The PDK used here is ASAP7 with modified .lib files: the timing, capacitance and power values were changed, while the .lef, .gds and wire RC files are unchanged. All results below are for the modified .lib, and differ from what the original PDK gives.

$ cat src/rtl/mash_pkg.sv
// Shared types, LFSR constants and the output clamp for the MASH 1-1 channel array.
// Clamp works at SAT_W bits so any DAC_BW up to SAT_W-3 can reuse it.
package mash_pkg;

    typedef enum logic [1:0] {
        IDLE = 2'd0,
        CALC = 2'd1,
        OUT  = 2'd2
    } state_t;

    localparam logic [15:0] LFSR_SEED = 16'hACE1;
    // Taps 16,14,13,11 expressed as a bit mask over lfsr[15:0]
    localparam logic [15:0] LFSR_TAPS = 16'hB400;

    localparam int SAT_W = 16;

    function automatic logic [SAT_W-1:0] saturate(
        input logic signed [SAT_W-1:0] y,
        input int unsigned             bw
    );
        logic signed [SAT_W-1:0] max_v;
        max_v = signed'((SAT_W'(1) << bw) - SAT_W'(1));
        if (y < 0) begin
            saturate = '0;
        end else if (y > max_v) begin
            saturate = max_v;
        end else begin
            saturate = y;
        end
    endfunction

endpackage

$ cat src/rtl/mash11_slice.sv
// One channel step of a MASH 1-1 modulator: two cascaded accumulators plus
// the first-difference of the second carry, clamped to the DAC code range.
module mash11_slice
    import mash_pkg::*;
#(
    parameter int DAC_BW = 5,
    parameter int FRAC_W = 11
) (
    input  logic [DAC_BW-1:0] int_val,
    input  logic [FRAC_W-1:0] frac_val,
    input  logic              cin,
    input  logic [FRAC_W-1:0] acc1,
    input  logic [FRAC_W-1:0] acc2,
    input  logic              c2_d,
    output logic [FRAC_W-1:0] acc1_nxt,
    output logic [FRAC_W-1:0] acc2_nxt,
    output logic              c2_nxt,
    output logic [DAC_BW-1:0] y_sat
);

    localparam int YW = DAC_BW + 2;

    logic                 c1;
    logic signed [YW-1:0] y;

    always_comb begin
        {c1, acc1_nxt}     = {1'b0, acc1} + {1'b0, frac_val} + {{FRAC_W{1'b0}}, cin};
        {c2_nxt, acc2_nxt} = {1'b0, acc2} + {1'b0, acc1_nxt};
        // Range is -1 .. 2^DAC_BW+1, so two extra bits keep it exact before clamping
        y     = signed'(YW'(int_val)) + signed'(YW'(c1)) + signed'(YW'(c2_nxt))
              - signed'(YW'(c2_d));
        y_sat = DAC_BW'(saturate({{(SAT_W-YW){y[YW-1]}}, y}, DAC_BW));
    end

endmodule

$ cat src/rtl/axis_mash11_array.sv
// NUM_CH-channel MASH 1-1 noise shaper sharing one slice; output valid NUM_CH cycles after accept.
// Input ready only in IDLE; output held until downstream ready. MASH_DITHER_EN adds an LFSR carry-in.
module axis_mash11_array
    import mash_pkg::*;
#(
    parameter int NUM_CH = 4,
    parameter int DAC_BW = 5,
    parameter int FRAC_W = 11
) (
    input  logic                             aclk,
    input  logic                             arst_n,
    input  logic [NUM_CH*(DAC_BW+FRAC_W)-1:0] s_axis_data_tdata,
    input  logic                             s_axis_data_tvalid,
    output logic                             s_axis_data_tready,
    output logic [NUM_CH*DAC_BW-1:0]          m_axis_data_tdata,
    output logic                             m_axis_data_tvalid,
    input  logic                             m_axis_data_tready,
    input  logic                             clr
);

    localparam int WIDTH = DAC_BW + FRAC_W;
    localparam int CH_W  = (NUM_CH > 1) ? $clog2(NUM_CH) : 1;
    localparam int OUT_W = NUM_CH * DAC_BW;

    state_t                    state_q, state_d;
    logic [CH_W-1:0]           ch_q, ch_d;
    logic [NUM_CH*WIDTH-1:0]   din_q, din_d;
    logic [OUT_W-1:0]          tdata_q, tdata_d;
    logic                      tvalid_q, tvalid_d;
    logic                      tready_q, tready_d;
    logic                      pend_q, pend_d;
    logic [FRAC_W-1:0]         acc1_q [NUM_CH];
    logic [FRAC_W-1:0]         acc1_d [NUM_CH];
    logic [FRAC_W-1:0]         acc2_q [NUM_CH];
    logic [FRAC_W-1:0]         acc2_d [NUM_CH];
    logic                      c2d_q  [NUM_CH];
    logic                      c2d_d  [NUM_CH];
    logic                      do_clear;
    logic                      cin;

    logic [WIDTH-1:0]          chan_word;
    logic [FRAC_W-1:0]         acc1_nxt, acc2_nxt;
    logic                      c2_nxt;
    logic [DAC_BW-1:0]         y_sat;

    assign chan_word = din_q[ch_q*WIDTH +: WIDTH];

    mash11_slice #(
        .DAC_BW (DAC_BW),
        .FRAC_W (FRAC_W)
    ) u_slice (
        .int_val  (chan_word[WIDTH-1 -: DAC_BW]),
        .frac_val (chan_word[FRAC_W-1:0]),
        .cin      (cin),
        .acc1     (acc1_q[ch_q]),
        .acc2     (acc2_q[ch_q]),
        .c2_d     (c2d_q[ch_q]),
        .acc1_nxt (acc1_nxt),
        .acc2_nxt (acc2_nxt),
        .c2_nxt   (c2_nxt),
        .y_sat    (y_sat)
    );

`ifdef MASH_DITHER_EN
    logic [15:0] lfsr_q, lfsr_d;

    assign cin = lfsr_q[0];

    always_comb begin
        lfsr_d = lfsr_q;
        if (do_clear) begin
            lfsr_d = LFSR_SEED;
        end else if (state_q == CALC) begin
            lfsr_d = {lfsr_q[14:0], ^(lfsr_q & LFSR_TAPS)};
        end
    end

    always_ff @(posedge aclk or negedge arst_n) begin
        if (!arst_n) begin
            lfsr_q <= LFSR_SEED;
        end else begin
            lfsr_q <= lfsr_d;
        end
    end
`else
    assign cin = 1'b0;
`endif

    // A clear request blocks acceptance in the same cycle it zeroes the state
    assign s_axis_data_tready = tready_q & ~clr;
    assign m_axis_data_tdata  = tdata_q;
    assign m_axis_data_tvalid = tvalid_q;

    always_comb begin
        state_d  = state_q;
        ch_d     = ch_q;
        din_d    = din_q;
        tdata_d  = tdata_q;
        tvalid_d = tvalid_q;
        tready_d = tready_q;
        pend_d   = pend_q;
        acc1_d   = acc1_q;
        acc2_d   = acc2_q;
        c2d_d    = c2d_q;
        do_clear = 1'b0;

        case (state_q)
            IDLE: begin
                tready_d = 1'b1;
                if (clr) begin
                    do_clear = 1'b1;
                end else if (s_axis_data_tvalid && tready_q) begin
                    din_d    = s_axis_data_tdata;
                    ch_d     = '0;
                    tready_d = 1'b0;
                    state_d  = CALC;
                end
            end
            CALC: begin
                acc1_d[ch_q] = acc1_nxt;
                acc2_d[ch_q] = acc2_nxt;
                c2d_d[ch_q]  = c2_nxt;
                tdata_d[ch_q*DAC_BW +: DAC_BW] = y_sat;
                pend_d = pend_q | clr;
                if (ch_q == CH_W'(NUM_CH - 1)) begin
                    ch_d     = '0;
                    tvalid_d = 1'b1;
                    state_d  = OUT;
                end else begin
                    ch_d = ch_q + CH_W'(1);
                end
            end
            OUT: begin
                pend_d = pend_q | clr;
                if (m_axis_data_tready) begin
                    tvalid_d = 1'b0;
                    tready_d = 1'b1;
                    do_clear = pend_q | clr;
                    pend_d   = 1'b0;
                    state_d  = IDLE;
                end
            end
            default: begin
                state_d = IDLE;
            end
        endcase

        if (do_clear) begin
            for (int i = 0; i < NUM_CH; i++) begin
                acc1_d[i] = '0;
                acc2_d[i] = '0;
                c2d_d[i]  = 1'b0;
            end
        end
    end

    always_ff @(posedge aclk or negedge arst_n) begin
        if (!arst_n) begin
            state_q  <= IDLE;
            ch_q     <= '0;
            din_q    <= '0;
            tdata_q  <= '0;
            tvalid_q <= 1'b0;
            tready_q <= 1'b0;
            pend_q   <= 1'b0;
            for (int i = 0; i < NUM_CH; i++) begin
                acc1_q[i] <= '0;
                acc2_q[i] <= '0;
                c2d_q[i]  <= 1'b0;
            end
        end else begin
            state_q  <= state_d;
            ch_q     <= ch_d;
            din_q    <= din_d;
            tdata_q  <= tdata_d;
            tvalid_q <= tvalid_d;
            tready_q <= tready_d;
            pend_q   <= pend_d;
            acc1_q   <= acc1_d;
            acc2_q   <= acc2_d;
            c2d_q    <= c2d_d;
        end
    end

endmodule

$ cat config.mk
export PLATFORM = asap7
export DESIGN_NAME = axis_mash11_array
export DESIGN_NICKNAME = d
export VERILOG_FILES = /design/src/rtl/mash_pkg.sv /design/src/rtl/mash11_slice.sv /design/src/rtl/axis_mash11_array.sv
export SDC_FILE = /design/constraint.sdc
export NUM_CORES = 1
export LEC_CHECK = 0
export ABC_CLOCK_PERIOD_IN_PS = 540
export BUFFER_PORTS_ARGS = -buffer_cell BUFx4_ASAP7_75t_R
export CAP_MARGIN = 20
export CORE_MARGIN = 1
export CORE_UTILIZATION = 30
export CORNER = TC
export CTS_CLUSTER_SIZE = 28
export DETAILED_ROUTE_END_ITERATION = 8
export HOLD_SLACK_MARGIN = 12.0
export MAX_ROUTING_LAYER = M5
export PLACE_DENSITY = 0.54
export SYNTH_ARGS = -nofsm -noshare
export SYNTH_HDL_FRONTEND = slang
export SYNTH_SLANG_ARGS = --single-unit
export TC_NLDM_LIB_FILES = /design/modified/asap7sc7p5t_AO_RVT_TT_nldm_211120.lib /design/modified/asap7sc7p5t_INVBUF_RVT_TT_nldm_220122.lib /design/modified/asap7sc7p5t_OA_RVT_TT_nldm_211120.lib /design/modified/asap7sc7p5t_SIMPLE_RVT_TT_nldm_211120.lib /design/modified/asap7sc7p5t_SEQ_RVT_TT_nldm_220123.lib
$ cat constraint.sdc
# times in ps, capacitances in fF
create_clock -name aclk -period 540 [get_ports aclk]
set_clock_uncertainty 5 [all_clocks]
set_input_delay 27 -clock aclk [delete_from_list [all_inputs] [get_ports aclk]]
set_output_delay 27 -clock aclk [all_outputs]
set_load 10 [all_outputs]
$ cat asap7_excerpts/config.mk
# Excerpt of asap7/config.mk
# A value set with ?= is a default, which the design's own settings replace.
export DONT_USE_CELLS          = *x1p*_ASAP7* *xp*_ASAP7*
export DONT_USE_CELLS          += SDF* ICG*
export IO_PLACER_H             ?= M4
export IO_PLACER_V             ?= M5
export MIN_ROUTING_LAYER       ?= M2
export MIN_CLK_ROUTING_LAYER   ?= M4
export MAX_ROUTING_LAYER       ?= M7
$ cat asap7_excerpts/tech.lef
# Excerpt of asap7/lef/asap7_tech_1x_201209.lef
LAYER M2
  TYPE ROUTING ;
  DIRECTION HORIZONTAL ;
  WIDTH 0.018 ;
  PITCH 0.045 0.036 ;
END M2
LAYER M3
  TYPE ROUTING ;
  DIRECTION VERTICAL ;
  PITCH 0.036 ;
  WIDTH 0.018 ;
END M3
LAYER M4
  TYPE ROUTING ;
  DIRECTION HORIZONTAL ;
  PITCH 0.048 ;
  WIDTH 0.024 ;
END M4
LAYER M5
  TYPE ROUTING ;
  DIRECTION VERTICAL ;
  PITCH 0.048 ;
  WIDTH 0.024 ;
END M5
LAYER M6
  TYPE ROUTING ;
  DIRECTION HORIZONTAL ;
  PITCH 0.064 ;
  WIDTH 0.032 ;
END M6
LAYER M7
  TYPE ROUTING ;
  DIRECTION VERTICAL ;
  PITCH 0.064 ;
  WIDTH 0.032 ;
  TYPE ROUTING ;
  DIRECTION VERTICAL ;
END M7
# Excerpt of asap7/lef/asap7sc7p5t_28_R_1x_220121a.lef
SITE asap7sc7p5t
  CLASS CORE ;
  SIZE 0.054 BY 0.270 ;
END asap7sc7p5t
$ cat asap7_excerpts/setRC.tcl
# Excerpt of asap7/setRC.tcl
# Resistance in kohm and capacitance in fF, per um of wire. Final timing uses extracted values instead.
set_layer_rc -layer M2 -resistance 4.62311E-02 -capacitance 1.84542E-01
set_layer_rc -layer M3 -resistance 3.63251E-02 -capacitance 1.53955E-01
set_layer_rc -layer M4 -resistance 2.03083E-02 -capacitance 1.89434E-01
set_layer_rc -layer M5 -resistance 1.93005E-02 -capacitance 1.71593E-01
set_layer_rc -layer M6 -resistance 1.18619E-02 -capacitance 1.76146E-01
set_layer_rc -layer M7 -resistance 1.25311E-02 -capacitance 1.47030E-01
set_wire_rc -signal -resistance 3.23151E-02 -capacitance 1.73323E-01
set_wire_rc -clock -resistance 5.13971E-02 -capacitance 1.44549E-01
$ cat asap7_excerpts/modified/cells.lib
/* modified .lib (not the original values) */
/* An excerpt, not the whole library; the values are the modified ones that the flow read. It holds,
   for a selection of cell families, the type with the most total area after synthesis (run 1). It
   also covers part of the worst setup path after synthesis (run 1). Delay tables are given for some
   arcs of that path, cut to the rows and columns near its slews and loads. Of an arc's conditions,
   only those that set its delay on the path are kept. The other tables are samples, cut to their
   first index points. Units and nominal conditions, the same in each file, are given once. Other
   cells, attributes and tables are omitted. */
/* /design/modified/asap7sc7p5t_AO_RVT_TT_nldm_211120.lib (modified) */
library (asap7sc7p5t_AO_RVT_TT_nldm_211120) {
  delay_model : table_lookup;
  capacitive_load_unit (1,ff);
  leakage_power_unit : "1pW";
  time_unit : "1ps";
  voltage_unit : "1V";
  nom_voltage : 0.7;
  lu_table_template (delay_template_7x7_x1) {
    variable_1 : input_net_transition;
    variable_2 : total_output_net_capacitance;
  }
  power_lut_template (power_template_7x7_x1) {
    variable_1 : input_transition_time;
    variable_2 : total_output_net_capacitance;
  }
  cell (AO211x2_ASAP7_75t_R) {
    area : 0.23328;
    leakage_power () {
      value : 197.153;
    }
    pin (Y) {
      direction : output;
      function : "(A1 * A2) + (B) + (C)";
      internal_power () {
        related_pin : "C";
        when : "(!A1 * !A2 * !B)";
        rise_power (power_template_7x7_x1) {
          index_1 ("5, 10");
          index_2 ("1.44, 2.88, 5.76");
          values ( \
            "0.139674, 0.14708, 0.155086", \
            "0.132842, 0.140041, 0.14795" \
          );
        }
      }
    }
    pin (A1) {
      direction : input;
      capacitance : 0.787047;
    }
    pin (A2) {
      direction : input;
      capacitance : 0.741579;
    }
    pin (B) {
      direction : input;
      capacitance : 0.713517;
    }
    pin (C) {
      direction : input;
      capacitance : 0.748086;
    }
  }
  cell (AO21x1_ASAP7_75t_R) {
    area : 0.08748;
    pin (Y) {
      direction : output;
      function : "(A1 * A2) + (B)";
      timing () {
        related_pin : "A2";
        timing_sense : positive_unate;
        timing_type : combinational;
        cell_fall (delay_template_7x7_x1) {
          index_1 ("10, 20");
          index_2 ("0.72, 1.44");
          values ( \
            "17.6792, 20.3067", \
            "20.3046, 22.9248" \
          );
        }
      }
    }
    pin (A1) {
      direction : input;
      capacitance : 0.483742;
    }
    pin (A2) {
      direction : input;
      capacitance : 0.495917;
    }
    pin (B) {
      direction : input;
      capacitance : 0.496541;
    }
  }
}
/* /design/modified/asap7sc7p5t_INVBUF_RVT_TT_nldm_220122.lib (modified) */
library (asap7sc7p5t_INVBUF_RVT_TT_nldm_211120) {
  lu_table_template (delay_template_7x7_x1) {
    variable_1 : input_net_transition;
    variable_2 : total_output_net_capacitance;
  }
  cell (BUFx2_ASAP7_75t_R) {
    area : 0.0729;
    leakage_power () {
      value : 182.811;
    }
    pin (Y) {
      direction : output;
      function : "A";
    }
    pin (A) {
      direction : input;
      capacitance : 0.475508;
    }
  }
  cell (BUFx6f_ASAP7_75t_R) {
    area : 0.1458;
    pin (Y) {
      direction : output;
      function : "A";
      timing () {
        related_pin : "A";
        timing_sense : positive_unate;
        timing_type : combinational;
        cell_fall (delay_template_7x7_x1) {
          index_1 ("10, 20, 40");
          index_2 ("2.88, 5.76, 11.52, 23.04");
          values ( \
            "12.3801, 13.9553, 16.5925, 21.2976", \
            "14.8823, 16.4352, 19.0727, 23.7665", \
            "19.0916, 20.7216, 23.4507, 28.183" \
          );
        }
      }
    }
    pin (A) {
      direction : input;
      capacitance : 1.07055;
    }
  }
  cell (INVx1_ASAP7_75t_R) {
    area : 0.04374;
    leakage_power () {
      value : 47.5777;
    }
    pin (Y) {
      direction : output;
      function : "!A";
      timing () {
        related_pin : "A";
        timing_sense : negative_unate;
        timing_type : combinational;
        cell_rise (delay_template_7x7_x1) {
          index_1 ("5, 10, 20, 40");
          index_2 ("0.72, 1.44");
          values ( \
            "6.00922, 8.56189", \
            "7.56844, 10.1058", \
            "10.0861, 13.2837", \
            "13.6502, 18.0078" \
          );
        }
      }
    }
    pin (A) {
      direction : input;
      capacitance : 0.632327;
    }
  }
}
/* /design/modified/asap7sc7p5t_OA_RVT_TT_nldm_211120.lib (modified) */
library (asap7sc7p5t_OA_RVT_TT_nldm_211120) {
  lu_table_template (delay_template_7x7_x1) {
    variable_1 : input_net_transition;
    variable_2 : total_output_net_capacitance;
  }
  power_lut_template (power_template_7x7_x1) {
    variable_1 : input_transition_time;
    variable_2 : total_output_net_capacitance;
  }
  cell (OA211x2_ASAP7_75t_R) {
    area : 0.11664;
    pin (Y) {
      direction : output;
      function : "(A1 * B * C) + (A2 * B * C)";
      timing () {
        related_pin : "B";
        timing_sense : positive_unate;
        timing_type : combinational;
        when : "(A1 * !A2 * C)";
        cell_rise (delay_template_7x7_x1) {
          index_1 ("5, 10");
          index_2 ("1.44, 2.88");
          values ( \
            "25.0001, 28.8561", \
            "26.1884, 30.0405" \
          );
        }
      }
    }
    pin (A1) {
      direction : input;
      capacitance : 0.439283;
    }
    pin (A2) {
      direction : input;
      capacitance : 0.465217;
    }
    pin (B) {
      direction : input;
      capacitance : 0.354431;
    }
    pin (C) {
      direction : input;
      capacitance : 0.364009;
    }
  }
  cell (OAI21x1_ASAP7_75t_R) {
    area : 0.11664;
    leakage_power () {
      value : 245.149;
    }
    pin (Y) {
      direction : output;
      function : "(!A1 * !A2) + (!B)";
      internal_power () {
        related_pin : "B";
        when : "(!A1 * A2)";
        rise_power (power_template_7x7_x1) {
          index_1 ("5, 10, 20");
          index_2 ("0.72, 1.44, 2.88");
          values ( \
            "0.370617, 0.374598, 0.380994", \
            "0.359822, 0.367031, 0.369652", \
            "0.355131, 0.357238, 0.365549" \
          );
        }
      }
    }
    pin (A1) {
      direction : input;
      capacitance : 1.00116;
    }
    pin (A2) {
      direction : input;
      capacitance : 0.857247;
    }
    pin (B) {
      direction : input;
      capacitance : 1.12562;
    }
  }
}
/* /design/modified/asap7sc7p5t_SIMPLE_RVT_TT_nldm_211120.lib (modified) */
library (asap7sc7p5t_SIMPLE_RVT_TT_nldm_211120) {
  lu_table_template (delay_template_7x7_x1) {
    variable_1 : input_net_transition;
    variable_2 : total_output_net_capacitance;
  }
  cell (AND2x2_ASAP7_75t_R) {
    area : 0.08748;
    leakage_power () {
      value : 167.76;
    }
    pin (Y) {
      direction : output;
      function : "(A * B)";
    }
    pin (A) {
      direction : input;
      capacitance : 0.434993;
    }
    pin (B) {
      direction : input;
      capacitance : 0.47369;
    }
  }
  cell (AND4x1_ASAP7_75t_R) {
    area : 0.10206;
    pin (Y) {
      direction : output;
      function : "(A * B * C * D)";
      timing () {
        related_pin : "A";
        timing_sense : positive_unate;
        timing_type : combinational;
        cell_rise (delay_template_7x7_x1) {
          index_1 ("5, 10, 20");
          index_2 ("0.72, 1.44");
          values ( \
            "26.152, 30.2483", \
            "27.2729, 31.4042", \
            "29.8678, 33.9597" \
          );
        }
      }
    }
    pin (A) {
      direction : input;
      capacitance : 0.535158;
    }
    pin (B) {
      direction : input;
      capacitance : 0.497269;
    }
    pin (C) {
      direction : input;
      capacitance : 0.494374;
    }
    pin (D) {
      direction : input;
      capacitance : 0.511001;
    }
  }
  cell (FAx1_ASAP7_75t_R) {
    area : 0.20412;
    pin (CON) {
      direction : output;
      function : "(!A * !B) + (!A * !CI) + (!B * !CI)";
      timing () {
        related_pin : "CI";
        timing_sense : negative_unate;
        timing_type : combinational;
        when : "(A * !B)";
        cell_fall (delay_template_7x7_x1) {
          index_1 ("10, 20");
          index_2 ("1.44, 2.88");
          values ( \
            "12.442, 17.6477", \
            "14.3834, 19.6479" \
          );
        }
      }
    }
    pin (SN) {
      direction : output;
      function : "(A * B * !CI) + (A * !B * CI) + (!A * B * CI) + (!A * !B * !CI)";
    }
    pin (A) {
      direction : input;
      capacitance : 1.75388;
    }
    pin (B) {
      direction : input;
      capacitance : 1.91684;
    }
    pin (CI) {
      direction : input;
      capacitance : 1.43468;
    }
  }
  cell (MAJx2_ASAP7_75t_R) {
    area : 0.13122;
    leakage_power () {
      value : 202.54;
    }
    pin (Y) {
      direction : output;
      function : "(A * B) + (A * C) + (B * C)";
    }
    pin (A) {
      direction : input;
      capacitance : 0.573713;
    }
    pin (B) {
      direction : input;
      capacitance : 1.0826;
    }
    pin (C) {
      direction : input;
      capacitance : 0.92065;
    }
  }
  cell (NAND2x1_ASAP7_75t_R) {
    area : 0.08748;
    leakage_power () {
      value : 114.957;
    }
    pin (Y) {
      direction : output;
      function : "(!A) + (!B)";
      timing () {
        related_pin : "A";
        timing_sense : negative_unate;
        timing_type : combinational;
        cell_rise (delay_template_7x7_x1) {
          index_1 ("10, 20");
          index_2 ("0.72, 1.44, 2.88");
          values ( \
            "6.7718, 8.48624, 11.7131", \
            "8.82039, 10.5025, 13.7693" \
          );
        }
      }
    }
    pin (A) {
      direction : input;
      capacitance : 0.792146;
    }
    pin (B) {
      direction : input;
      capacitance : 0.792265;
    }
  }
  cell (NOR2x1_ASAP7_75t_R) {
    area : 0.08748;
    leakage_power () {
      value : 68.1121;
    }
    pin (Y) {
      direction : output;
      function : "(!A * !B)";
      timing () {
        related_pin : "A";
        timing_sense : negative_unate;
        timing_type : combinational;
        cell_rise (delay_template_7x7_x1) {
          index_1 ("5, 10");
          index_2 ("0.72, 1.44, 2.88");
          values ( \
            "5.98252, 7.79102, 11.3538", \
            "6.95173, 8.77451, 12.3558" \
          );
        }
      }
    }
    pin (A) {
      direction : input;
      capacitance : 1.01137;
    }
    pin (B) {
      direction : input;
      capacitance : 1.02735;
    }
  }
  cell (OR3x1_ASAP7_75t_R) {
    area : 0.08748;
    leakage_power () {
      value : 149.168;
    }
    pin (Y) {
      direction : output;
      function : "(A) + (B) + (C)";
      timing () {
        related_pin : "A";
        timing_sense : positive_unate;
        timing_type : combinational;
        cell_rise (delay_template_7x7_x1) {
          index_1 ("5, 10, 20");
          index_2 ("0.72, 1.44, 2.88");
          values ( \
            "8.38196, 10.3099, 13.9738", \
            "9.43765, 11.362, 15.0317", \
            "11.2489, 13.1779, 16.8516" \
          );
        }
      }
    }
    pin (A) {
      direction : input;
      capacitance : 0.467292;
    }
    pin (B) {
      direction : input;
      capacitance : 0.436919;
    }
    pin (C) {
      direction : input;
      capacitance : 0.437145;
    }
  }
  cell (TIEHIx1_ASAP7_75t_R) {
    area : 0.04374;
    leakage_power () {
      value : 0.973285;
    }
    pin (H) {
      direction : output;
      function : "1";
    }
  }
  cell (XNOR2x2_ASAP7_75t_R) {
    area : 0.16038;
    leakage_power () {
      value : 293.306;
    }
    pin (Y) {
      direction : output;
      function : "(A * B) + (!A * !B)";
      timing () {
        related_pin : "A";
        timing_sense : positive_unate;
        timing_type : combinational;
        when : "B";
        cell_rise (delay_template_7x7_x1) {
          index_1 ("5, 10");
          index_2 ("1.44, 2.88");
          values ( \
            "14.7471, 17.2359", \
            "15.5247, 18.0131" \
          );
        }
      }
    }
    pin (A) {
      direction : input;
      capacitance : 0.739218;
    }
    pin (B) {
      direction : input;
      capacitance : 0.714664;
    }
  }
}
/* /design/modified/asap7sc7p5t_SEQ_RVT_TT_nldm_220123.lib (modified) */
library (asap7sc7p5t_SEQ_RVT_TT_nldm_220123) {
  lu_table_template (delay_template_7x7) {
    variable_1 : input_net_transition;
    variable_2 : total_output_net_capacitance;
  }
  power_lut_template (passive_power_template_7x1) {
    variable_1 : input_transition_time;
  }
  cell (DFFASRHQNx1_ASAP7_75t_R) {
    area : 0.37908;
    leakage_power () {
      value : 259.7;
    }
    pin (QN) {
      direction : output;
      function : "IQN";
      timing () {
        related_pin : "CLK";
        timing_sense : non_unate;
        timing_type : rising_edge;
        cell_fall (delay_template_7x7) {
          index_1 ("5, 10");
          index_2 ("0.72, 1.44");
          values ( \
            "35.5751, 39.5304", \
            "36.7389, 40.7034" \
          );
        }
      }
    }
    pin (CLK) {
      direction : input;
      capacitance : 0.449012;
      internal_power () {
        when : "(!D * !RESETN * !SETN * !QN)";
        rise_power (passive_power_template_7x1) {
          index_1 ("5, 10");
          values ( \
            "0.277695, 0.274672" \
          );
        }
      }
    }
    pin (D) {
      direction : input;
      capacitance : 0.544829;
    }
    pin (RESETN) {
      direction : input;
      capacitance : 0.717596;
    }
    pin (SETN) {
      direction : input;
      capacitance : 1.04707;
    }
    ff (IQN,IQNN) {
      clear : "!SETN";
      clocked_on : "CLK";
      next_state : "!D";
      preset : "!RESETN";
    }
  }
}
Results with the modified .lib:
# The excerpt's cells in the synthesized netlist (run 1)
# synth_cell_usage
cell	n	area_um2
DFFASRHQNx1	183	69.372
OAI21x1	95	11.081
AO211x2	42	9.798
AO21x1	100	8.748
OR3x1	84	7.348
NOR2x1	77	6.736
AND2x2	59	5.161
BUFx2	68	4.957
OA211x2	40	4.666
NAND2x1	51	4.461
XNOR2x2	26	4.170
INVx1	79	3.455
MAJx2	8	1.050
FAx1	5	1.021
BUFx6f	6	0.875
AND4x1	7	0.714
TIEHIx1	1	0.044
other types (28)	191	25.530
all cells	1122	169.186

# Cell delays on the worst setup path before layout (run 1)
# Ideal clock, no wire load.
# synth_launch
path_kind	flip-flop to flip-flop
launch_clk_at_ps	0.0
# synth_arcs
cell	arc	edge_in_out	in_slew_ps	output_load_fF	cell_delay_ps
DFFASRHQNx1	CLK->QN	rise->fall	0.0	1.07	36.3
BUFx6f	A->Y	fall->fall	16.6	6.02	15.7
BUFx3	A->Y	fall->fall	8.1	5.12	16.0
BUFx2	A->Y	fall->fall	11.3	6.92	21.6
BUFx2	A->Y	fall->fall	19.2	5.24	21.6
BUFx2	A->Y	fall->fall	15.5	5.54	21.0
BUFx2	A->Y	fall->fall	16.1	6.22	22.0
BUFx2	A->Y	fall->fall	17.6	5.39	21.4
BUFx2	A->Y	fall->fall	15.8	5.43	20.9
BUFx2	A->Y	fall->fall	15.8	5.07	20.5
NAND2x1	A->Y	fall->rise	15.0	0.35	6.9
OA211x2	B->Y	rise->rise	6.5	0.49	22.8
(+10 left out)	-	-	-	-	-
AO221x1	A1->Y	fall->fall	6.4	1.07	26.9
BUFx6f	A->Y	fall->fall	12.7	3.78	13.5
AO21x1	A1->Y	fall->fall	6.3	1.42	20.0
AO21x1	A2->Y	fall->fall	12.6	1.07	19.6
INVx1	A->Y	fall->rise	10.6	1.43	10.3
FAx1	CI->CON	rise->fall	13.6	1.90	14.8
INVx1	A->Y	fall->rise	23.4	1.40	13.9
AND4x1	A->Y	rise->rise	16.1	0.99	30.4
AOI21x1	B->Y	rise->fall	17.1	0.84	9.1
AOI21x1	A2->Y	fall->rise	10.3	3.59	19.9
AOI21x1	A1->Y	rise->fall	32.8	0.50	11.8
AO21x1	B->Y	fall->fall	12.6	0.54	19.1
# synth_path_end
arrival_ps	609.2
required_time_ps	529.5
slack_ps	-79.7

Results with the modified .lib:
==> summary.txt, run 1 <==
Finish
  – # diodes: 0
  – Share of layout cells above drive strength 1: 0.412
  – Most common cell after layout, fill and taps aside: BUFx2
  – Area growth syn-to-layout: 27.6%
  – Fillcell total: 2636
  – Most frequent cells in the layout: 198 x BUFx2, 183 x DFFASRHQNx1, 183 x TIEHIx1, 98 x AO21x1, 95 x OAI21x1
  – Nets: 1697
  – Cell area after layout: 216 um^2

Floorplan
  – Initial Util: 0.304
  – Rows: 87
  – Ports: 91
  – Die ar.: 663 um^2
  – Die width: 25.7 um
  – Core area: 557 um^2
  – Die height: 25.7 um

GRT
  – Vias in the first global route: 11.7k
  – First-pass GRT wire length: 6.30 mm
  – Congestion Overflow GR: 0
  – GRT Total Usage: 0.0967
  – Largest net degree at the start of global routing: 91

Setup path
  – Reg-to-reg endpoint: m_axis_data_tdata[9]$_DFFE_PN0P_
  – Reg2reg setup slack: 2 ps
  – CP arrival: 578 ps
  – Worst Reg-to-Reg Cells: 22
  – Largest fanout on the critical path: 31
  – Critical path origin: ch_q[0]$_DFFE_PN0P_
  – Startpoint types: flop
  – RR Startpoint: ch_q[0]$_DFFE_PN0P_
  – Worst Setup End Kind: flop
  – CP Capture Point: m_axis_data_tdata[9]$_DFFE_PN0P_
  – CP Class: flop to flop
  – Required @ worst endpoint: 580 ps

Detailed routing
  – Vias per cell: 6.96
  – Final wirelength: 4.03 mm
  – Post-DRT Antenna Nets: 0
  – Pre-antenna DRT Iters: 4
  – DR WL/cell: 2.23 um
  – Top Metal Used: M5
  – DRC Markers: 0
  – Routed wl M3: 2.07 mm
  – Initial DRC count: 296
  – Vias post-DR: 12.6k
  – DRT M2 WL: 1.65 mm
  – M4 routed wirelength: 222 um

Synthesis
  – Synthesized area per cell: 0.151 um^2
  – Predominant post-synthesis flop cell: DFFASRHQNx1
  – Synthesized cell area: 169 um^2
  – Sequential-to-total area share from yosys stat: 0.410
  – Ys async rst share: 1.00
  – Warnings from Yosys: 1
  – Yosys reg bits: 183
  – Cells after Synth: 1122
  – Synth cell types: 45

Timing
  – Slew @ Worst Pin: 268 ps
  – Final worst slack: 1.66 ps
  – Pins Over Slew Limit: 0
  – Slew HR: 0.164
  – Final setup fails: 0
  – Minimum clock period: 538 ps
  – RSZ-0062 raised after global routing: true
  – Final Hold Viols: 0
  – Fmax: 1860 MHz
  – Fin crit share: 0.997

Clock tree
  – CTS buffer count: 17
  – Max Buffers Root-to-Sink: 2
  – Clock Sinks: 183
  – CTS H-tree depth: 4
  – Clock latency at the later pin of the worst-skew pair: 56 ps
  – CTS tree: done
  – Clock transition at the registers of the reported paths: 10 ps
  – Clock root cell: BUFx8

Placement
  – Pre-CTS setup slack: -0.615 ps
  – Port bufs: 90
  – Placed instance area: 192 um^2
  – Routability cong.: 0.624
  – Hpwl dp: 2.71 mm

Outcome
  – Status: finished clean

Hold path
  – Hold Path Depth: 4
  – Worst min path class: primary input to flop

Run
  – Number of max-cap violations: 0
==> worst min path at each step <==
stage / from / to / slack, ps
after floorplan: arst_n / acc1_q[0]$_DFFE_PN0P_ / 8
after global placement: m_axis_data_tvalid$_DFFE_PN0P_ / m_axis_data_tvalid$_DFFE_PN0P_ / 35
after detailed placement: m_axis_data_tvalid$_DFFE_PN0P_ / m_axis_data_tvalid$_DFFE_PN0P_ / 35
after CTS: s_axis_data_tdata[11] / din_q[11]$_DFFE_PN0P_ / 12
after global routing: s_axis_data_tdata[52] / din_q[52]$_DFFE_PN0P_ / 12
final: s_axis_data_tdata[15] / din_q[15]$_DFFE_PN0P_ / 14
==> cell usage after synthesis, types with 7 or more instances <==
cell type | number | area share
AND2x2 | 59 | 0.031
AND3x1 | 11 | 0.0057
AND4x1 | 7 | 0.0042
AO211x2 | 42 | 0.058
AO21x1 | 100 | 0.052
AO22x2 | 12 | 0.010
AOI211x1 | 30 | 0.031
AOI21x1 | 8 | 0.0055
AOI22x1 | 7 | 0.0060
BUFx2 | 68 | 0.029
DFFASRHQNx1 | 183 | 0.41
INVx1 | 79 | 0.020
MAJx2 | 8 | 0.0062
NAND2x1 | 51 | 0.026
NOR2x1 | 77 | 0.040
OA211x2 | 40 | 0.028
OA21x2 | 15 | 0.0090
OAI21x1 | 95 | 0.065
OAI22x1 | 20 | 0.017
OR2x2 | 30 | 0.016
OR3x1 | 84 | 0.043
OR4x1 | 8 | 0.0048
XNOR2x2 | 26 | 0.025
==> flip-flops by register name (all words and copies together) (netlist names) <==
register and flops:
din_q 64, acc1_q 44, acc2_q 44, m_axis_data_tdata 20, c2d_q 4, ch_q 2, state_q 2, m_axis_data_tvalid 1
pend_q 1, tready_q 1
==> layout make-up <==
cell class / count / area (um^2) / share of cell area
tie: 183 / 8.00 / 0.0371
inverter: 80 / 3.56 / 0.0165
multi-input combinational: 776 / 90.0 / 0.417
timing repair buffer: 382 / 32.7 / 0.152
clock inverter: 13 / 1.53 / 0.00709
tap: 174 / 5.07 / 0.0235
sequential: 183 / 69.4 / 0.321
clock buffer: 19 / 5.54 / 0.0257
==> kinds of logic after synthesis <==
group,count (synthesis),synth area share
flip-flops,183,0.410
AND/OR/NAND/NOR,339,0.181
other,1,0.000259
buffers and inverters,162,0.0602
adder cells (fa/ha/maj),13,0.0122
AO/OA/AOI/OAI,393,0.307
XOR/XNOR,31,0.0295
==> critical path, stage by stage (launching register included) <==
cell,delay [ps]
DFFASRHQNx1,49
BUFx3,18
INVx3,15
BUFx6f,23
BUFx3,22
AO211x2,26
AO211x2,29
AOI221x1,17
AO31x2,25
XNOR2x1,15
OA22x2,25
OA211x2,35
AO221x1,32
AO21x1,23
AO21x1,21
INVx1,11
FAx1,13
INVx1,13
AND4x1,31
AOI21x1,10
AOI21x1,22
AOI21x1,11
AO21x1,24
==> through the flow <==
stage | std cells | setup TNS (ps) | util | hold WS, ps
after floorplan | 1304 | -13.0 | - | 7.61
after global placement | 1567 | 0 | 0.345 | 34.8
after detailed placement | 1567 | -1.75 | 0.345 | 35.1
after CTS | 1803 | 0 | 0.385 | 12.1
after global routing | 1810 | -131 | 0.388 | 12.4
final | 1810 | 0 | 0.388 | 14.5
==> metal layers <==
metal | vias to the layer above | GRT usage
M1 | 4749 | -
M2 | 7267 | 0.173
M3 | 509 | 0.156
M4 | 75 | 0.0128
M5 | 0 | 0.0184
M6 | 0 | -
M7 | - | -
==> what timing repair did <==
item                                    CTS  global route
endpoints found under the hold margin    99             0
hold buffers                            198             0
setup buffers                             5             6
endpoints found under the setup margin    8            20
cloned                                    1             0
resized for setup                         4            10
pin swaps                                 7            14
Power of run 1 is not shown: default switching activity piles up to over one toggle a cycle in this logic, so the estimate is an artifact.
==> run 2: changes to the inputs <==
==> constraint.sdc (replaced) <==
# times in ps, capacitances in fF
create_clock -name aclk -period 540 [get_ports aclk]
set_clock_uncertainty 5 [all_clocks]
set_input_delay 54 -clock aclk [delete_from_list [all_inputs] [get_ports aclk]]
set_output_delay 54 -clock aclk [all_outputs]
set_load 10 [all_outputs]
Results with the modified .lib:
==> summary.txt, run 2 (synthesized netlist as in run 1, its figures left out) <==
Outcome
  – Status: finished clean

Timing
  – Pins Over Slew Limit: 0 (unchanged)
  – Final setup fails: 0 (unchanged)
  – Minimum clock period: 538 ps (-0.837 ps)
  – Fmax: 1860 MHz (+0.16%)
  – Final worst slack: 2.50 ps (+0.837 ps)
  – Hold WS: 16.8 ps (+2.33 ps)
  – RSZ-0062 raised after global routing: true
  – Fin crit share: 0.995 (-0.00155)
  – Final Hold Viols: 0 (unchanged)
  – Slew @ Worst Pin: 255 ps (-12.2 ps)
  – Slew HR: 0.202 (+0.0380)

Finish
  – Biggest regs: din_q x64, acc1_q x44, acc2_q x44
  – Fillcell total: 2594 (-1.6%)
  – Reg with most FFs: din_q
  – Share of layout cells above drive strength 1: 0.329 (-0.0833)
  – # diodes: 0 (unchanged)
  – Most frequent cells in the layout: 183 x DFFASRHQNx1, 183 x TIEHIx1, 98 x AO21x1, 95 x OAI21x1, 90 x BUFx4
  – Area growth syn-to-layout: 18.8%
  – Nets: 1494 (-12%)
  – Max FFs per register: 64 (unchanged)

GRT
  – Vias in the first global route: 10.6k (-9.6%)
  – First-pass GRT wire length: 6.03 mm (-4.3%)
  – Congestion Overflow GR: 0 (unchanged)
  – GRT Total Usage: 0.0932 (-0.00346)
  – Largest net degree at the start of global routing: 83 (-8.8%)
  – M3 Track Usage GR: 0.144 (-0.0121)
  – GRT M4 Usage: 0.0132 (+0.000405)
  – Grt peak-use layer: M2
  – GR Layer Usage M2: 0.172 (-0.000653)

Floorplan
  – Die ar.: 663 um^2 (unchanged)
  – Initial Util: 0.304 (unchanged)
  – Die width: 25.7 um (unchanged)
  – Core area: 557 um^2 (unchanged)
  – Die height: 25.7 um (unchanged)
  – Ports: 91 (unchanged)
  – Rows: 87 (unchanged)

Clock tree
  – Clock transition at the registers of the reported paths: 11 ps (+2 ps)
  – Clock root cell: BUFx8
  – CTS H-tree depth: 4 (unchanged)
  – Clock latency at the later pin of the worst-skew pair: 55 ps (about the same)
  – CTS buffer count: 17 (unchanged)
  – Clock Sinks: 183 (unchanged)
  – Max Buffers Root-to-Sink: 2 (unchanged)
  – CTS tree: done

Setup path
  – Startpoint types: flop
  – Worst Path Buf+Inv: 9 (+3)
  – Max stage delay on crit path: 45 ps (-4 ps)
  – Slowest stage cell, crit path: DFFASRHQNx1
  – Worst Reg-to-Reg Cells: 25 (+14%)
  – CP most frequent cell: AOI21x1
  – Required @ worst endpoint: 580 ps (about the same)
  – Critical Path Stages: 25 (+14%)
  – CP arrival: 578 ps (about the same)
  – Worst Setup End Kind: flop
  – Largest fanout on the critical path: 31 (unchanged)
  – Delay-heaviest family, CP: compound AO/OA/AOI/OAI gates
  – CP Class: flop to flop

Detailed routing
  – DRC Markers: 0 (unchanged)
  – Pre-antenna DRT Iters: 4 (unchanged)
  – DRT M2 WL: 1.67 mm (+1.3%)
  – Final wirelength: 3.92 mm (-2.8%)
  – DR WL/cell: 2.44 um (+9.5%)
  – Routed wl M3: 1.95 mm (-5.9%)
  – Vias per cell: 7.31 (+5.0%)
  – M4 routed wirelength: 207 um (-6.8%)
  – Post-DRT Antenna Nets: 0 (unchanged)
  – Initial DRC count: 247 (-17%)
  – Vias post-DR: 11.7k (-6.8%)

Hold path
  – Worst min path class: primary input to flop
  – Hold Path Depth: 2 (-2)

Placement
  – Routability cong.: 0.617 (-1.2%)
  – Hpwl dp: 2.75 mm (+1.5%)
  – Port bufs: 90 (unchanged)
  – Pre-CTS setup slack: -3.23 ps (-2.62 ps)

Run
  – Number of max-cap violations: 0 (unchanged)
==> run 2: changes by cell type in the layout (fill, tap and decap cells not counted), sizes merged <==
cell  previous run  this run
BUF            401       198
==> run 2: metal layers <==
layer,part of all wire,vias up
M1,-,4343
M2,0.43,6819
M3,0.50,489
M4,0.053,92
M5,0.024,0
M6,0,0
M7,0,-
==> run 2: worst paths after layout <==
check	startpoint	endpoint	slack, ps
setup reg to reg	ch_q[0]$_DFFE_PN0P_	m_axis_data_tdata[14]$_DFFE_PN0P_	2
hold reg to reg	m_axis_data_tvalid$_DFFE_PN0P_	m_axis_data_tvalid$_DFFE_PN0P_	35
hold / removal	s_axis_data_tdata[5]	din_q[5]$_DFFE_PN0P_	17
min in group asynchronous	arst_n	acc1_q[27]$_DFFE_PN0P_	17
setup / recovery	ch_q[0]$_DFFE_PN0P_	m_axis_data_tdata[14]$_DFFE_PN0P_	2
max in group asynchronous	arst_n	acc2_q[17]$_DFFE_PN0P_	379
==> run 2: through the flow <==
stage | setup TNS [ps] | utilization | area, um^2 | cells
after floorplan | -13.0 | - | 179 | 1304
after global placement | -0.00255 | 0.346 | 193 | 1568
after detailed placement | -16.6 | 0.346 | 193 | 1568
after CTS | 0 | 0.359 | 200 | 1603
after global routing | -177 | 0.361 | 201 | 1607
final | 0 | 0.361 | 201 | 1607
==> run 2: area by class of cell <==
cell class	instances	area (um^2)	area share
Clock buffer	19	5.50	0.0274
Clock inverter	13	1.53	0.00762
Inverter	80	3.57	0.0178
Multi-Input combinational cell	776	90.0	0.448
Sequential cell	183	69.4	0.345
Tap cell	174	5.07	0.0252
Tie cell	183	8.00	0.0398
Timing Repair Buffer	179	17.9	0.0890
==> run 2: worst register-to-register path: stages, from the launching register on <==
cell and delay [ps]:
DFFASRHQNx1 45, BUFx6f 16, BUFx6f 12, INVx4 13, BUFx6f 22, BUFx3 35
AO211x2 28, AO211x2 29, AOI22x1 15, AO31x2 21, BUFx3 12, AOI21x1 13
XOR2x2 24, BUFx3 16, AO211x2 20, AO221x1 28, AO21x1 23, AO21x1 21
INVx1 11, FAx1 14, INVx1 14, AND4x1 31, AOI21x1 10, AOI21x1 21
AOI21x1 12, AO21x1 21
==> run 2: timing repair <==
item | in CTS | in global routing
setup buffers | 2 | 3
hold buffers | 1 | 0
gates resized for setup | 1 | 9
cloned | 0 | 0
pin swaps | 7 | 11
endpoints found under the hold margin | 1 | 0
setup endpoints to repair | 12 | 20
Power of run 2 is left out for the same reason.
==> run 3: changes to the inputs <==
- CELL_PAD_IN_SITES_DETAIL_PLACEMENT: not set -> 0
- CELL_PAD_IN_SITES_GLOBAL_PLACEMENT: not set -> 1
- PLACE_DENSITY: 0.54 -> 0.62
Results with the modified .lib:
==> summary.txt, run 3 (synthesized netlist as in run 1, its figures left out) <==
Outcome
  – Status: finished clean

Finish
  – Share of layout cells above drive strength 1: 0.324 (-0.00424)
  – Nets: 1485 (-0.60%)
  – Area growth syn-to-layout: 18.0%
  – Biggest regs: din_q x64, acc1_q x44, acc2_q x44
  – Final Util: 0.359 (-0.00225)
  – Reg with most FFs: din_q
  – Max FFs per register: 64 (unchanged)
  – # diodes: 0 (unchanged)
  – Most frequent cells in the layout: 183 x DFFASRHQNx1, 183 x TIEHIx1, 98 x AO21x1, 95 x OAI21x1, 90 x BUFx4
  – Post-Layout Cell Count: 1598 (-0.56%)

Timing
  – RSZ-0062 raised after global routing: true
  – Pins Over Slew Limit: 0 (unchanged)
  – Final Hold Viols: 0 (unchanged)
  – Slew @ Worst Pin: 236 ps (-19.0 ps)
  – Fmax: 1880 MHz (+1.2%)
  – Minimum clock period: 531 ps (-6.38 ps)
  – Fin crit share: 0.984 (-0.0118)
  – Slew HR: 0.261 (+0.0594)
  – Final setup fails: 0 (unchanged)
  – Total negative slack: 0 ps (unchanged)

Clock tree
  – CTS tree: done
  – CTS buffer count: 17 (unchanged)
  – CTS H-tree depth: 4 (unchanged)
  – Clock root cell: BUFx8
  – Clock latency at the later pin of the worst-skew pair: 55 ps (about the same)
  – Max Buffers Root-to-Sink: 2 (unchanged)
  – Clock Sinks: 183 (unchanged)
  – Clock transition at the registers of the reported paths: 10 ps (about the same)

GRT
  – GR Layer Usage M2: 0.172 (-0.000190)
  – GRT Total Usage: 0.0923 (-0.000939)
  – M3 Track Usage GR: 0.141 (-0.00334)
  – Grt peak-use layer: M2
  – Congestion Overflow GR: 0 (unchanged)
  – Vias in the first global route: 10.6k (-0.0094%)
  – GRT M4 Usage: 0.0136 (+0.000405)
  – First-pass GRT wire length: 5.98 mm (-0.91%)
  – Largest net degree at the start of global routing: 81 (-2.4%)

Setup path
  – RR Startpoint: ch_q[0]$_DFFE_PN0P_
  – CP Class: flop to flop
  – Worst Setup End Kind: flop
  – Reg2reg setup slack: 9 ps (+6 ps)
  – Required @ worst endpoint: 579 ps (about the same)
  – Slowest stage cell, crit path: DFFASRHQNx1
  – CP arrival: 571 ps (-7 ps)
  – Worst Reg-to-Reg Cells: 22 (-12%)
  – Startpoint types: flop
  – Max stage delay on crit path: 45 ps (about the same)
  – Reg-to-reg endpoint: m_axis_data_tdata[19]$_DFFE_PN0P_
  – Crit-path cells: BUFx6f, BUFx6f, AND2x2, AOI211x1, BUFx3, OR4x1, OA21x2, AND4x1, AOI211x1, AND3x4, OA211x2, AO221x1, AO21x1, AO21x1, INVx1, FAx1, INVx1, AND4x1, AOI21x1, AOI21x1, AOI21x1, AO21x1
  – Largest fanout on the critical path: 32 (+3.2%)

Placement
  – Routability cong.: 0.629 (+2.0%)
  – Port bufs: 90 (unchanged)
  – DP Cell Count: 1560 (-0.51%)
  – Hpwl dp: 2.71 mm (-1.6%)

Detailed routing
  – Routed wl M3: 1.91 mm (-2.0%)
  – DRT M2 WL: 1.67 mm (about the same)
  – M4 routed wirelength: 196 um (-5.3%)
  – Post-DRT Antenna Nets: 0 (unchanged)
  – Pre-antenna DRT Iters: 4 (unchanged)
  – DRC Markers: 0 (unchanged)
  – Vias post-DR: 11.6k (-1.4%)
  – Initial DRC count: 274 (+11%)
  – Final wirelength: 3.87 mm (-1.2%)
  – DR WL/cell: 2.42 um (-0.64%)
  – Vias per cell: 7.25 (-0.82%)

Floorplan
  – Die width: 25.7 um (unchanged)
  – Rows: 87 (unchanged)
  – Die height: 25.7 um (unchanged)
  – Core area: 557 um^2 (unchanged)
  – Die ar.: 663 um^2 (unchanged)
  – Initial Util: 0.304 (unchanged)
  – Ports: 91 (unchanged)

Hold path
  – Worst min path class: primary input to asynchronous set/reset pin

Run
  – Number of max-cap violations: 0 (unchanged)
run 3: area by class of cell:
type                       count  area [um^2]
fill                        2627          357
multi-input combinational    776         89.9
sequential                   183         69.4
timing repair buffer         170         16.8
tie                          183         8.00
clock buffer                  19         5.50
tap                          174         5.07
inverter                      80         3.57
clock inverter                13         1.53
run 3: per-layer routing:
layer	up-vias	part of all wire
M7	-	0
M6	0	0
M5	0	0.025
M4	86	0.051
M3	465	0.49
M2	6705	0.43
M1	4325	-
run 3: worst max-delay path by stage:
stage	endpoint	start	depth (start not counted)
final	m_axis_data_tdata[19]$_DFFE_PN0P_	ch_q[0]$_DFFE_PN0P_	22
after global placement	m_axis_data_tdata[19]$_DFFE_PN0P_	ch_q[0]$_DFFE_PN0P_	26
after detailed placement	m_axis_data_tdata[19]$_DFFE_PN0P_	ch_q[0]$_DFFE_PN0P_	26
after CTS	m_axis_data_tdata[19]$_DFFE_PN0P_	ch_q[0]$_DFFE_PN0P_	26
after floorplan	m_axis_data_tdata[9]$_DFFE_PN0P_	ch_q[0]$_DFFE_PN0P_	33
after global routing	m_axis_data_tdata[19]$_DFFE_PN0P_	ch_q[0]$_DFFE_PN0P_	26
run 3: worst max-delay path: cells and delay by family, from the launching register on:
family          cells  cell delay, ps
compound gates     11             226
simple gates        5             140
buf+inv             5              76
flops               1              45
fa+ha+maj           1              14
run 3: timing repair:
action | CTS | global route
setup buffers | 0 | 4
endpoints found under the setup margin | 0 | 20
hold buffers | 1 | 0
hold endpoints to repair | 1 | 0
gates resized for setup | 0 | 8
run 3: through the flow:
| step | hold slack [ps] | instance area (um^2) | setup slack (ps) |
|---|---|---|---|
| finish | 15.9 | 200 | 8.88 |
| global route | 12.8 | 200 | -10.6 |
| CTS | 12.2 | 199 | 3.24 |
| detailed placement | 34.0 | 192 | 10.1 |
| global placement | 34.8 | 192 | 16.8 |
| floorplan | 32.9 | 179 | -3.38 |
Power of run 3 is left out for the same reason.
